### src/rtl/stopwatch_counter_pkg.sv
// Shared watch definitions: FSM state encoding and default timing constants.
package stopwatch_counter_pkg;

    // Default clk cycles per millisecond tick (50 MHz clock).
    localparam int unsigned DefaultClkDiv   = 50000;
    // Last millisecond value before wrap: 9:59:59.999.
    localparam int unsigned DefaultMaxCount = 35999999;

    typedef enum logic [1:0] {
        StIdle    = 2'd0,
        StRunning = 2'd1,
        StPaused  = 2'd2
    } state_e;

endpackage

### src/rtl/edge_detect.sv
// Registers a synchronous level and flags the cycle where it first goes high.
module edge_detect (
    input  logic clk,
    input  logic reset,
    input  logic din,
    output logic pulse
);

    logic prev_q;

    // Remember last cycle's level; cleared by reset so a level held through
    // reset yields one edge on the first cycle afterwards.
    always_ff @(posedge clk or posedge reset) begin
        if (reset) begin
            prev_q <= 1'b0;
        end else begin
            prev_q <= din;
        end
    end

    assign pulse = din & ~prev_q;

endmodule

### src/rtl/stopwatch_counter.sv
// Millisecond stopwatch: run/pause/clear FSM, prescaled ms counter with wrap,
// and lap capture of the pre-increment count.
module stopwatch_counter
    import stopwatch_counter_pkg::*;
#(
    parameter int unsigned CLK_DIV   = DefaultClkDiv,
    parameter int unsigned BITS      = 26,
    parameter int unsigned MAX_COUNT = DefaultMaxCount
) (
    input  logic            clk,
    input  logic            reset,
    input  logic            start_stop,
    input  logic            clear,
    input  logic            lap,
    output logic [BITS-1:0] count,
    output logic [BITS-1:0] lap_count,
    output logic            lap_valid,
    output logic            running,
    output logic            wrap
);

    localparam int unsigned PreW = (CLK_DIV > 1) ? $clog2(CLK_DIV) : 1;
    localparam logic [PreW-1:0] PreMax   = PreW'(CLK_DIV - 1);
    localparam logic [BITS-1:0] CountMax = BITS'(MAX_COUNT);

    state_e            state_q, state_d;
    logic [PreW-1:0]   pre_q, pre_d;
    logic [BITS-1:0]   count_q, count_d;
    logic [BITS-1:0]   lap_count_q, lap_count_d;
    logic              lap_valid_q, lap_valid_d;
    logic              wrap_q, wrap_d;
    logic              running_q;
    logic              ss_edge, lap_edge;

    edge_detect u_ss_edge (
        .clk   (clk),
        .reset (reset),
        .din   (start_stop),
        .pulse (ss_edge)
    );

    edge_detect u_lap_edge (
        .clk   (clk),
        .reset (reset),
        .din   (lap),
        .pulse (lap_edge)
    );

    // Next-state, prescaler/count advance, and lap capture.
    always_comb begin
        state_d     = state_q;
        pre_d       = pre_q;
        count_d     = count_q;
        lap_count_d = lap_count_q;
        lap_valid_d = 1'b0;
        wrap_d      = 1'b0;

        unique case (state_q)
            StIdle: begin
                if (clear) begin
                    pre_d   = '0;
                    count_d = '0;
                end else if (ss_edge) begin
                    state_d = StRunning;
                    pre_d   = '0;
                end
            end
            StRunning: begin
                // A pause edge freezes everything, including a tick due now.
                if (ss_edge) begin
                    state_d = StPaused;
                end else if (pre_q == PreMax) begin
                    pre_d = '0;
                    if (count_q == CountMax) begin
                        count_d = '0;
                        wrap_d  = 1'b1;
                    end else begin
                        count_d = count_q + BITS'(1);
                    end
                end else begin
                    pre_d = pre_q + PreW'(1);
                end
            end
            StPaused: begin
                // Clear outranks resume; resuming keeps the partial ms.
                if (clear) begin
                    state_d = StIdle;
                    pre_d   = '0;
                    count_d = '0;
                end else if (ss_edge) begin
                    state_d = StRunning;
                end
            end
            default: begin
                state_d = StIdle;
                pre_d   = '0;
                count_d = '0;
            end
        endcase

        if (lap_edge && (state_q != StIdle)) begin
            lap_count_d = count_q;
            lap_valid_d = 1'b1;
        end
    end

    // State and datapath registers.
    always_ff @(posedge clk or posedge reset) begin
        if (reset) begin
            state_q     <= StIdle;
            pre_q       <= '0;
            count_q     <= '0;
            lap_count_q <= '0;
            lap_valid_q <= 1'b0;
            wrap_q      <= 1'b0;
            running_q   <= 1'b0;
        end else begin
            state_q     <= state_d;
            pre_q       <= pre_d;
            count_q     <= count_d;
            lap_count_q <= lap_count_d;
            lap_valid_q <= lap_valid_d;
            wrap_q      <= wrap_d;
            running_q   <= (state_d == StRunning);
        end
    end

    assign count     = count_q;
    assign lap_count = lap_count_q;
    assign lap_valid = lap_valid_q;
    assign running   = running_q;
    assign wrap      = wrap_q;

endmodule
### config.mk
export PLATFORM = asap7
export DESIGN_NAME = stopwatch_counter
export DESIGN_NICKNAME = d
export VERILOG_FILES = /design/src/rtl/stopwatch_counter_pkg.sv /design/src/rtl/edge_detect.sv /design/src/rtl/stopwatch_counter.sv
export SDC_FILE = /design/constraint.sdc
export NUM_CORES = 1
export LEC_CHECK = 0
export ABC_AREA = 1
export BUFFER_PORTS_ARGS = -buffer_cell BUFx2_ASAP7_75t_R
export CAP_MARGIN = 10
export CORE_AREA = 1.5 1.5 12.7 21.2
export CORNER = WC
export DETAILED_ROUTE_END_ITERATION = 6
export DIE_AREA = 0 0 14.2 22.7
export PLACE_DENSITY = 0.52
export SYNTH_ARGS = -nofsm -noshare
export SYNTH_HDL_FRONTEND = slang
export SYNTH_HIERARCHICAL = 1
export SYNTH_MINIMUM_KEEP_SIZE = 0
export SYNTH_SLANG_ARGS = --single-unit
### constraint.sdc
# times in ps, capacitances in fF
create_clock -name clk -period 610 [get_ports clk]
set_input_delay 30.5 -clock clk [delete_from_list [all_inputs] [get_ports clk]]
set_output_delay 30.5 -clock clk [all_outputs]
set_load 3 [all_outputs]
# Word level (Yosys, flattened, before mapping)
# Cells that the tools add are included.
# word_totals
inputBits,5
out_inout_bits,55
n_memories,0
latchBits,0
elab_cells,52
ram_bits,0
register_bits,75
rom_bits,0
# classes
order_cmp,0
n_mul,0
add_sub_neg,2
bitwise_logic,4
n_div,0
muxes,21
n_reduce_logical,6
eq_ne,10
shifts,0
# op_table
operator,n
$mux W26,4
$mux W16,5
$pmux W26 S2,1
$pmux W16 S3,1
$add A26 B1 Y26 const B,1
$eq A26 B26 Y1 const B,1
$add A16 B1 Y16 const B,1
$eq A16 B16 Y1 const B,1
$mux W2,4
$ne A2 B2 Y1 const B,3
$pmux W2 S3,1
$reduce_and A3 Y1,2
$mux W1,5
$eq A2 B1 Y1 const B,2
$ne A3 B3 Y1 const B,1
$and A1 B1 Y1,2
$eq A2 B2 Y1 const B,1
$logic_not A2 Y1,1
$ne A2 B1 Y1 const B,1
$not A1 Y1,2
$reduce_bool A2 Y1,1
$reduce_or A2 Y1,1
$logic_and A1 B1 Y1,1

# Depth between registers and ports, before layout
# Gate-level depths: netlist of run 1.
# logic_depth
ltp_word,6
mapped_depth,9

# Modules after synthesis
# The synthesis of run 1 kept the hierarchy.
# by_module_without_submodules
mod,seq_area_each_um2,area_per_inst_um2,cells_per_inst,instances
stopwatch_counter,27.294,63.131,488,1
edge_detect,0.379,0.612,4,2

# Worst setup path after synthesis of run 1
# OpenSTA, ideal clock, no wires.
# synth_timing
kind,flip-flop to flip-flop
start,register u_ss_edge.prev_q
end,register pre_q[10]
setup_slack_ps,162.1
arrival_time_ps,412.6
n_path_buf,0
required_time_ps,574.7
path_stages_with_launch,10
cell_sequence,DFFASRHQNx1 > AND2x4 > NAND2x1 > NOR2x1 > AOI21x1 > NAND2x2 > NOR2x2 > NAND2x1 > NAND2x1 > AND3x2
# synth_via
elab_chain_cells,4
# synth_lines
element,line,text
start: declaration,edge_detect.sv:9,logic prev_q;
start signal: assignment,edge_detect.sv:17,prev_q <= din;
$not A1 Y1 *,edge_detect.sv:21,assign pulse = din & ~prev_q;
$and A1 B1 Y1 *,edge_detect.sv:21,
via ss_edge,stopwatch_counter.sv:33,"logic ss_edge, lap_edge;"
$ne A3 B3 Y1 (no source line) / $ne A2 B2 Y1 (equally long branches),n/a,
$reduce_and A3 Y1 (no source line) *,n/a,
end signal: assignment,stopwatch_counter.sv:119,pre_q <= pre_d;
end: declaration,stopwatch_counter.sv:27,"logic [PreW-1:0] pre_q, pre_d;"
# The timed path passes the listed nets; every way through them passes the cells marked *.
# A chain may end at the register's enable or synchronous reset.

# Final worst setup path of run 1
# layout_timing
start,register pre_q[12]
end,"register count_q[17], in the netlist count[17]"
# layout_via
elab_chain_cells,3
# layout_lines
element,line,text
$eq A16 B16 Y1,stopwatch_counter.sv:72,end else if (pre_q == PreMax) begin
$ne A2 B2 Y1 (no source line),n/a,
$reduce_and A3 Y1 (no source line),n/a,
end signal: assignment,stopwatch_counter.sv:120,count_q <= count_d;
end: declaration,stopwatch_counter.sv:28,"logic [BITS-1:0] count_q, count_d;"
# No other way between the ends.

==> results of run 1 <==
cell type report:
class                           instances  area (um^2)  area share, %
Clock buffer                           14        1.648          2.118
Tie cell                               74        3.237          4.161
Clock inverter                          1      0.07290        0.09372
Tap cell                              144        4.199          5.398
Multi-Input combinational cell        316        30.98          39.83
Inverter                               89        4.010          5.155
Timing Repair Buffer                   76        5.584          7.179
Sequential cell                        74        28.05          36.06
metrics by stage:
| step | hold slack (ps) | cells | total power (uW) |
|---|---|---|---|
| finish | 10.83 | 788 | 218.9 |
| global route | 4.406 | 788 | 227.9 |
| CTS | 4.835 | 788 | 221.3 |
| detailed placement | 40.82 | 762 | 143.1 |
| global placement | 40.25 | 762 | 142.5 |
| floorplan | 8.408 | 567 | 132.5 |
critical path: stages (launching register included):
cell,delay [ps]
DFFASRHQNx1,122
INVx1,51
NOR3x1,32
NAND3x1,35
OAI21x1,30
NAND2x1,113
BUFx2,84
NAND2x1,24
OAI21x1,15
metal layers:
layer | track usage [%] | vias up | routed length (um)
M3 | 13.47 | 173 | 828
M7 | 0 | - | 0
M6 | 0 | 0 | 0
M2 | 10.37 | 2483 | 481
M1 | - | 1752 | -
M5 | 1.992 | 0 | 45
M4 | 1.275 | 36 | 78
power breakdown:
part | leakage, uW | switching [uW] | internal [uW] | total [uW]
combinational | 0.628 | 39.8 | 20.7 | 61.1
sequential | 0.136 | 5.33 | 74.8 | 80.3
clock | 0.0296 | 38.7 | 38.7 | 77.4
total | 0.794 | 83.8 | 134 | 219
placed cells by master (no fill, tap or decap), drive strengths merged:
cell	netlist	final
AND2	17	17
DFFASRHQN	74	74
XOR2	1	1
AND3	20	20
OAI21	13	13
INV	89	90
OR4	3	3
AND4	5	5
NOR3	5	5
NAND3	11	11
OA21	14	14
TIEHI	3	74
BUF	14	90
NOR2	101	101
NAND2	55	55
AOI21	20	20
OR3	6	6
OA211	1	1
OR5	1	1
AO21	42	42
AOI211	1	1
cell usage after synthesis:
cell / number / share of area (%)
OR3x1: 6 / 0.82
AND3x1: 16 / 2.2
OAI21x1: 13 / 2.4
BUFx3: 3 / 0.41
OA211x2: 1 / 0.18
NAND2x1: 52 / 7.1
AOI211x1: 1 / 0.27
OA21x2: 14 / 2.2
INVx2: 6 / 0.54
AND3x2: 4 / 0.63
NAND2x2: 3 / 0.68
AOI21x1: 20 / 3.6
AND2x4: 2 / 0.45
AO21x2: 1 / 0.16
INVx1: 83 / 5.6
NOR2x1: 96 / 13
BUFx6f: 2 / 0.45
NOR3x1: 5 / 1.2
OR5x1: 1 / 0.18
AND2x2: 15 / 2.0
BUFx2: 9 / 1.0
OR4x1: 3 / 0.48
TIEHIx1: 3 / 0.20
NAND3x1: 11 / 2.7
AND4x2: 1 / 0.18
AO21x1: 41 / 5.6
DFFASRHQNx1: 74 / 44
AND4x1: 4 / 0.63
XOR2x2: 1 / 0.25
NOR2x2: 5 / 1.1
flip-flops by register name (all words and copies together) (netlist names):
name / count
lap_valid: 1
pre_q: 16
u_lap_edge/prev_q: 1
state_q: 2
count: 26
wrap: 1
lap_count: 26
u_ss_edge/prev_q: 1
logic make-up after synthesis:
group                     after synthesis  synth area share, %
AOI/OAI and AO/OA                      91                14.39
xor gates and xnor gates                1               0.2492
buffers and inverters                 103                8.065
DFF                                    74                43.59
other                                   3               0.2039
and+or+nand+nor                       224                33.51
repair_timing:
action	4_1_cts	5_1_grt
hold endpoints to repair	25	0
setup endpoints to repair	0	0
setup buffers	0	0
hold buffers	11	0
worst min-delay path by stage:
stage          cells past startpoint       start  slack [ps]                     endpoint
4_1_cts                            4       clear           5         state_q[0]$_DFF_PP0_
2_1_floorplan                      1       reset           8  u_lap_edge/prev_q$_DFF_PP0_
3_3_place_gp                       1         lap          40  u_lap_edge/prev_q$_DFF_PP0_
5_1_grt                            4       clear           4         state_q[0]$_DFF_PP0_
6_report                           4       clear          11         state_q[0]$_DFF_PP0_
3_5_place_dp                       1  start_stop          41   u_ss_edge/prev_q$_DFF_PP0_
==> results.json, run 1 <==
{
  "status": "finished clean",
  "crit_type": "register to register",
  "syn-instance-count": 496,
  "ys_types": 30,
  "rrSetupSlack_ps": 73,
  "timing.final.ws_setup_ps": 72.81,
  "initial_core_util_pct": 29.62,
  "cts_buffers": 9,
  "relSlewSlack_pct": 22.23,
  "crit_arrival_ps": 600,
  "wl_per_cell_um": 1.820,
  "avgSynthCellArea_um2": 0.1297,
  "clock_sinks": 74,
  "die_x_um": 14.20,
  "finalCritPeriodShare_pct": 88.06,
  "ys_seq_area_share_pct": 43.59,
  "wirelength_um": 1434,
  "max_freq_mhz": 1862,
  "yosys_warnings": 34,
  "fp.dieH_um": 22.70,
  "post-dp-hpwl_um": 1119,
  "clk_latency_ps": 95,
  "finalSetupViolCount": 0,
  "via_per_inst": 5.640,
  "crit_path_end": "count[17]$_DFFE_PP0P_",
  "period_minus_slack_ps": 537.2,
  "cts_tree": "done",
  "die-area_um2": 322.3,
  "placed_area_um2": 75.26,
  "required_ps": 673,
  "drv_slew": 0,
  "fin_tns_setup_ps": 0,
  "peakVddDrop_uv": 1639,
  "final_area_um2": 77.78,
  "rsz0062_at_grt": "false",
  "grt_pass1_vias": 4397,
  "power.density_nw_per_um2": 2814,
  "io_pins": 60,
  "grt_max_degree": 53,
  "nNetsFinal": 645,
  "grt-ovfl-total": 0,
  "r2r_end": "count[17]$_DFFE_PP0P_",
  "first_pass_iters": 2,
  "synth_seq_cells": 74,
  "pre_cts_ws_ps": 75.83,
  "reg2regPathDepth": 8,
  "post_cts_resized": 0,
  "ctsLongestPathBuffers": 2,
  "grt_usage_pct": 5.657,
  "drive_gt1_share_pct": 22.52,
  "p_leak_uw": 0.7942,
  "num_antenna_cells": 0,
  "grt_first_pass_wirelength_um": 2287,
  "vias": 4444,
  "final-hold-violation-count": 0,
  "area_delta_synth_final_pct": 20.87,
  "path_clk_slew_ps": 34,
  "cts_root_buf": "BUFx4",
  "crit_start": "pre_q[12]$_DFFE_PP0P_",
  "gp_congestion": 0.5254,
  "fillers": 1126,
  "cts_htree_levels": 3,
  "path_max_fanout": 15,
  "io_buffers": 59,
  "r2r-start": "pre_q[12]$_DFFE_PP0P_",
  "drc": 0,
  "coreArea_um2": 217.3,
  "end_kind": "register",
  "critPathLaunchType": "register",
  "maxCapViolCount": 0,
  "skew_ps": 7.526,
  "syn-cell-area_um2": 64.36,
  "drt_iter0_markers": 48,
  "post-route-util_pct": 35.80,
  "ant_nets": 0,
  "worstMarginPinSlew_ps": 248.9,
  "std_cell_rows": 72,
  "min_path_type": "input port to register"
}
No activity file was read; power rests on OpenSTA's default activity.
==> run 2, diff against run 1 <==
Settings changed: ABC_AREA 1 to not set, CORE_AREA 1.5 1.5 12.7 21.2 to 1.5 1.5 12.1 20.1, DIE_AREA 0 0 14.2 22.7 to 0 0 13.6 21.6.
==> run 2 against run 1 <==
Effect of this change: power grew 38%; register-to-register slack hardly changed; area after synthesis down 11%; global-route usage down 0.24 points; hold slack improved by 1.7 ps; non-clock buffer count increased by 8; largest cell class is now sequential cells; clock-buffer cell count fell by 1; sequential share of layout area up 4.0 points; setup slack got worse by 1.4 ps; sequential power rose by 46%; die area fell by 8.9%.
==> results.json, run 2 <==
{
  "coreArea_um2": 194.3,
  "finalSetupViolCount": 0,
  "p_leak_uw": 0.6981,
  "wl_per_cell_um": 1.833,
  "nNetsFinal": 552,
  "final-hold-violation-count": 0,
  "synthSimpleGateAreaFrac_pct": 23.24,
  "die-area_um2": 293.8,
  "relSlewSlack_pct": 19.95,
  "post_cts_resized": 0,
  "drv_slew": 0,
  "via_per_inst": 5.827,
  "post-dp-hpwl_um": 986.1,
  "period_minus_slack_ps": 538.6,
  "layout_commonest_cell": "BUFx2",
  "maxCapViolCount": 0,
  "ys_types": 28,
  "io_buffers": 59,
  "synth_compound_area_share_pct": 16.28,
  "num_antenna_cells": 0,
  "syn-cell-area_um2": 57.40,
  "yosys_warnings": 34,
  "clock_sinks": 74,
  "grt_max_degree": 52,
  "layout_common_cells": "83 x BUFx2, 74 x DFFASRHQNx1, 74 x TIEHIx1, 69 x INVx1, 37 x NAND2x1",
  "worstMarginPinSlew_ps": 256.2,
  "drive_gt1_share_pct": 32.97,
  "async_flop_share_pct": 100.0,
  "crit_arrival_ps": 599,
  "synth_most_common_cell": "DFFASRHQNx1",
  "path_max_fanout": 23,
  "synth_top_area_share_pct": 48.87,
  "cts_root_buf": "BUFx4",
  "first_pass_iters": 4,
  "area_delta_synth_final_pct": 22.12,
  "grt_usage_pct": 5.418,
  "die_x_um": 13.60,
  "ctsLongestPathBuffers": 2,
  "ys_seq_area_share_pct": 48.87,
  "ant_nets": 0,
  "io_pins": 60,
  "grt_first_pass_wirelength_um": 1983,
  "post-route-util_pct": 36.07,
  "drt_iter0_markers": 52,
  "avgSynthCellArea_um2": 0.1407,
  "status": "finished clean",
  "dp.cells": 662,
  "skew_ps": 7.176,
  "clk_latency_ps": 94,
  "synth_seq_cells": 74,
  "synth_xor_area_share_pct": 1.956,
  "critPathLaunchType": "register",
  "gp_congestion": 0.5470,
  "min_path_type": "input port to register",
  "yosys.area.top_type": "DFFASRHQNx1",
  "required_ps": 670,
  "grt_pass1_vias": 3883,
  "initial_core_util_pct": 29.54,
  "std_cell_rows": 68,
  "drc": 0,
  "cts_htree_levels": 3,
  "post_layout_nonfiller_instances": 688,
  "peakVddDrop_uv": 1811,
  "synth_commonest_cells": "74 x DFFASRHQNx1, 70 x INVx1, 37 x NAND2x1",
  "power.density_nw_per_um2": 4320,
  "rrSetupSlack_ps": 71,
  "grt-ovfl-total": 0,
  "wirelength_um": 1261,
  "syn-instance-count": 408,
  "cts_tree": "done",
  "cts_buffers": 9,
  "fin_tns_setup_ps": 0,
  "end_kind": "register",
  "ys.flop_type": "DFFASRHQNx1",
  "vias": 4009,
  "synth_comb_area_leader": "simple AND/OR/NAND/NOR gates",
  "whs_ps": 12.51,
  "synth_area_leaders": "DFFASRHQNx1 49%, OA21x2 6.4%, NAND2x1 5.6%",
  "finalCritPeriodShare_pct": 88.30,
  "crit_type": "register to register",
  "power_uw": 302.8,
  "path_clk_slew_ps": 37,
  "synthAdderAreaFrac_pct": 0,
  "fp.dieH_um": 21.60,
  "max_freq_mhz": 1857,
  "rsz0062_at_grt": "false",
  "fillers": 976
}
run 2: cell types whose count changed after synthesis, sizes merged, moves of 11 or more:
| cell | change |
|---|---|
| OA211 | +11 |
| NAND2 | -18 |
| OR4 | +12 |
| BUF | +13 |
| OA21 | +22 |
| AOI21 | -14 |
| INV | -19 |
| AO21 | -25 |
| NOR2 | -92 |
run 2: worst max-delay path: stages (launching register included):
cell and delay (ps):
DFFASRHQNx1 100, OR3x1 57, OR4x1 65, OR5x1 111, AND2x4 72, OR4x1 75
AOI21x1 22
run 2: per-layer routing:
layer	track usage, %	share of wire, %	wire (um)
M7	0	0	0
M6	0	0	0
M5	2.138	3.4	43
M4	1.504	5.9	74
M3	12.61	58	727
M2	9.804	33	416
run 2: timing repair:
action / 4_1_cts / 5_1_grt
hold buffers: 10 / 0
setup buffers: 0 / 0
hold endpoints to repair: 15 / 0
run 2: through the flow:
step | worst slack (ps) | cell area [um^2]
finish | 71.40 | 70.10
global route | 57.43 | 70.10
CTS | 72.90 | 70.10
detailed placement | 80.41 | 67.65
global placement | 93.78 | 67.65
floorplan | 72.90 | 60.51
run 2: logic make-up (layout without fill, tap and decap cells):
logic type      Yosys count  after routing
buf+inv                  97            170
simple gates            139            139
flops                    74             74
other cells               3             74
compound gates           88             88
xor+xnor                  7              7
run 2: layout make-up:
type / count / area, um^2 / area share, %
tap: 136 / 3.966 / 5.657
inverter: 70 / 3.091 / 4.409
tie: 74 / 3.237 / 4.617
sequential: 74 / 28.05 / 40.02
timing repair buffer: 84 / 6.226 / 8.881
clock buffer: 13 / 1.473 / 2.101
multi-input combinational: 234 / 23.81 / 33.96
clock inverter: 3 / 0.2479 / 0.3536
run 2: worst paths after layout:
kind                                        from                    endpoint  cells past startpoint
setup / recovery            pre_q[2]$_DFFE_PP0P_        count[3]$_DFFE_PP0P_                      6
hold / removal                             clear        state_q[0]$_DFF_PP0_                      4
setup reg to reg            pre_q[2]$_DFFE_PP0P_        count[3]$_DFFE_PP0P_                      6
hold reg to reg            count[25]$_DFFE_PP0P_   lap_count[25]$_DFFE_PP0P_                      2
max in group asynchronous                  reset   lap_count[21]$_DFFE_PP0P_                      5
min in group asynchronous                  reset  u_ss_edge/prev_q$_DFF_PP0_                      5
run 2: report_power, final:
| group | total [uW] | switching, uW | internal [uW] |
|---|---|---|---|
| combinational | 111 | 64.8 | 46.0 |
| clock | 74.4 | 38.6 | 35.7 |
| sequential | 117 | 6.07 | 111 |
==> run 3, diff against run 2 <==
Settings changed: REMOVE_ABC_BUFFERS set to 1.
==> run 3 against run 2 <==
Effect of this change: utilization is 0.23 points lower; final cell count down 0.73%; final area shrank 0.64%; die area unchanged; critical path type unchanged; routed wire length decreased by 1.2%; largest cell class unchanged; critical endpoint unchanged; non-clock buffer count is 5 lower; fmax increased by 1.9%; combinational power barely moved; setup slack better by 9.9 ps; clock-buffer cell count grew 2; hold slack improved by 1.1 ps.
==> results.json, run 3 (synthesis gave the netlist of run 2 again) <==
{
  "status": "finished clean",
  "initial_core_util_pct": 29.54,
  "drv_slew": 0,
  "cp_top_family": "simple AND/OR/NAND/NOR gates",
  "layout_commonest_cell": "BUFx2",
  "path_buf_inv": 0,
  "end_kind": "register",
  "grt_max_degree": 57,
  "path_max_fanout": 23,
  "min_path_type": "input port to register",
  "std_cell_rows": 68,
  "nNetsFinal": 547,
  "num_antenna_cells": 0,
  "cts_buffers": 9,
  "fin_tns_setup_ps": 0,
  "drive_gt1_share_pct": 32.36,
  "period_minus_slack_ps": 528.7,
  "vias": 4008,
  "max_freq_mhz": 1891,
  "wirelength_um": 1246,
  "cp_common_cell": "OR4x1",
  "drt_iter0_markers": 90,
  "cp_slowest_cell": "OR5x1",
  "post-route-util_pct": 35.84,
  "cts_htree_levels": 3,
  "post_cts_resized": 0,
  "skew_ps": 7.117,
  "grt_usage_pct": 5.248,
  "ant_nets": 0,
  "area_delta_synth_final_pct": 21.34,
  "first_pass_iters": 3,
  "final-hold-violation-count": 0,
  "gp_congestion": 0.5523,
  "grt_first_pass_wirelength_um": 1932,
  "clock_sinks": 74,
  "via_per_inst": 5.868,
  "rsz0062_at_grt": "false",
  "cts_root_buf": "BUFx4",
  "path_clk_slew_ps": 36,
  "post-dp-hpwl_um": 962.3,
  "io_pins": 60,
  "finalCritPeriodShare_pct": 86.67,
  "worstMarginPinSlew_ps": 258.5,
  "relSlewSlack_pct": 19.23,
  "crit_type": "register to register",
  "coreArea_um2": 194.3,
  "finalSetupViolCount": 0,
  "ctsLongestPathBuffers": 2,
  "layout_common_cells": "82 x BUFx2, 74 x DFFASRHQNx1, 74 x TIEHIx1, 69 x INVx1, 37 x NAND2x1",
  "placed_area_um2": 67.23,
  "die_x_um": 13.60,
  "drc": 0,
  "power.density_nw_per_um2": 4334,
  "peakVddDrop_uv": 1586,
  "critPathLaunchType": "register",
  "io_buffers": 59,
  "slowest_delay_ps": 109,
  "crit_arrival_ps": 591,
  "maxCapViolCount": 0,
  "clk_latency_ps": 93,
  "path_cells": "OR3x1, OR4x1, OR5x1, AND2x4, OR4x1, AOI21x1",
  "final_area_um2": 69.65,
  "die-area_um2": 293.8,
  "grt-ovfl-total": 0,
  "grt_pass1_vias": 3726,
  "required_ps": 672,
  "p_leak_uw": 0.6864,
  "cts_tree": "done",
  "fp.dieH_um": 21.60,
  "wl_per_cell_um": 1.824
}
## run 3: worst min-delay path: stages
cell,delay (ps)
BUFx2,24
INVx1,14
AND2x2,34
AO21x1,32
## run 3: layout make-up
type	instances	area (um^2)
clock inverter	1	0.07290
tie	74	3.237
multi-input combinational	234	23.81
timing repair buffer	79	5.803
clock buffer	15	1.618
tap	136	3.966
sequential	74	28.05
fill	967	124.7
inverter	70	3.091
## run 3: path summary, 6_finish.rpt
| kind | cells past startpoint | slack [ps] | to | start |
|---|---|---|---|---|
| setup / recovery | 6 | 81 | count[3]$_DFFE_PP0P_ | pre_q[1]$_DFFE_PP0P_ |
| hold / removal | 4 | 14 | state_q[0]$_DFF_PP0_ | clear |
| setup reg to reg | 6 | 81 | count[3]$_DFFE_PP0P_ | pre_q[1]$_DFFE_PP0P_ |
| hold reg to reg | 2 | 103 | pre_q[9]$_DFFE_PP0P_ | pre_q[9]$_DFFE_PP0P_ |
| max in group asynchronous | 5 | 372 | count[16]$_DFFE_PP0P_ | reset |
| min in group asynchronous | 5 | 18 | u_lap_edge/prev_q$_DFF_PP0_ | reset |
## run 3: metal layers
| layer | GRT usage [%] | vias up | wire [um] | part of all wire [%] |
|---|---|---|---|---|
| M2 | 9.784 | 2252 | 437 | 35 |
| M7 | 0 | - | 0 | 0 |
| M6 | 0 | 0 | 0 | 0 |
| M4 | 1.532 | 49 | 68 | 5.5 |
| M5 | 1.741 | 0 | 37 | 3.0 |
| M1 | - | 1529 | - | - |
| M3 | 12.16 | 178 | 703 | 56 |
## run 3: power breakdown
part           leakage [uW]  internal (uW)  switching [uW]
Sequential            0.153            111            6.20
Clock                0.0282           36.9            37.1
Combinational         0.506           45.9            64.2
Total                 0.686            194             108
## run 3: per-stage QoR
step / total power [uW] / setup slack [ps] / cells / hold WS [ps]
after floorplan: 199.1 / 59.81 / 452 / 8.408
after global placement: 230.8 / 93.68 / 657 / 40.31
after CTS: 306.3 / 82.21 / 683 / 10.30
after global routing: 314.8 / 69.60 / 683 / 9.518
after detailed placement: 231.3 / 86.68 / 657 / 40.48
final: 301.9 / 81.30 / 683 / 13.61
## run 3: what timing repair did
item,4_1_cts,5_1_grt
hold buffers,10,0
endpoints found under the hold margin,5,0
setup buffers,0,0
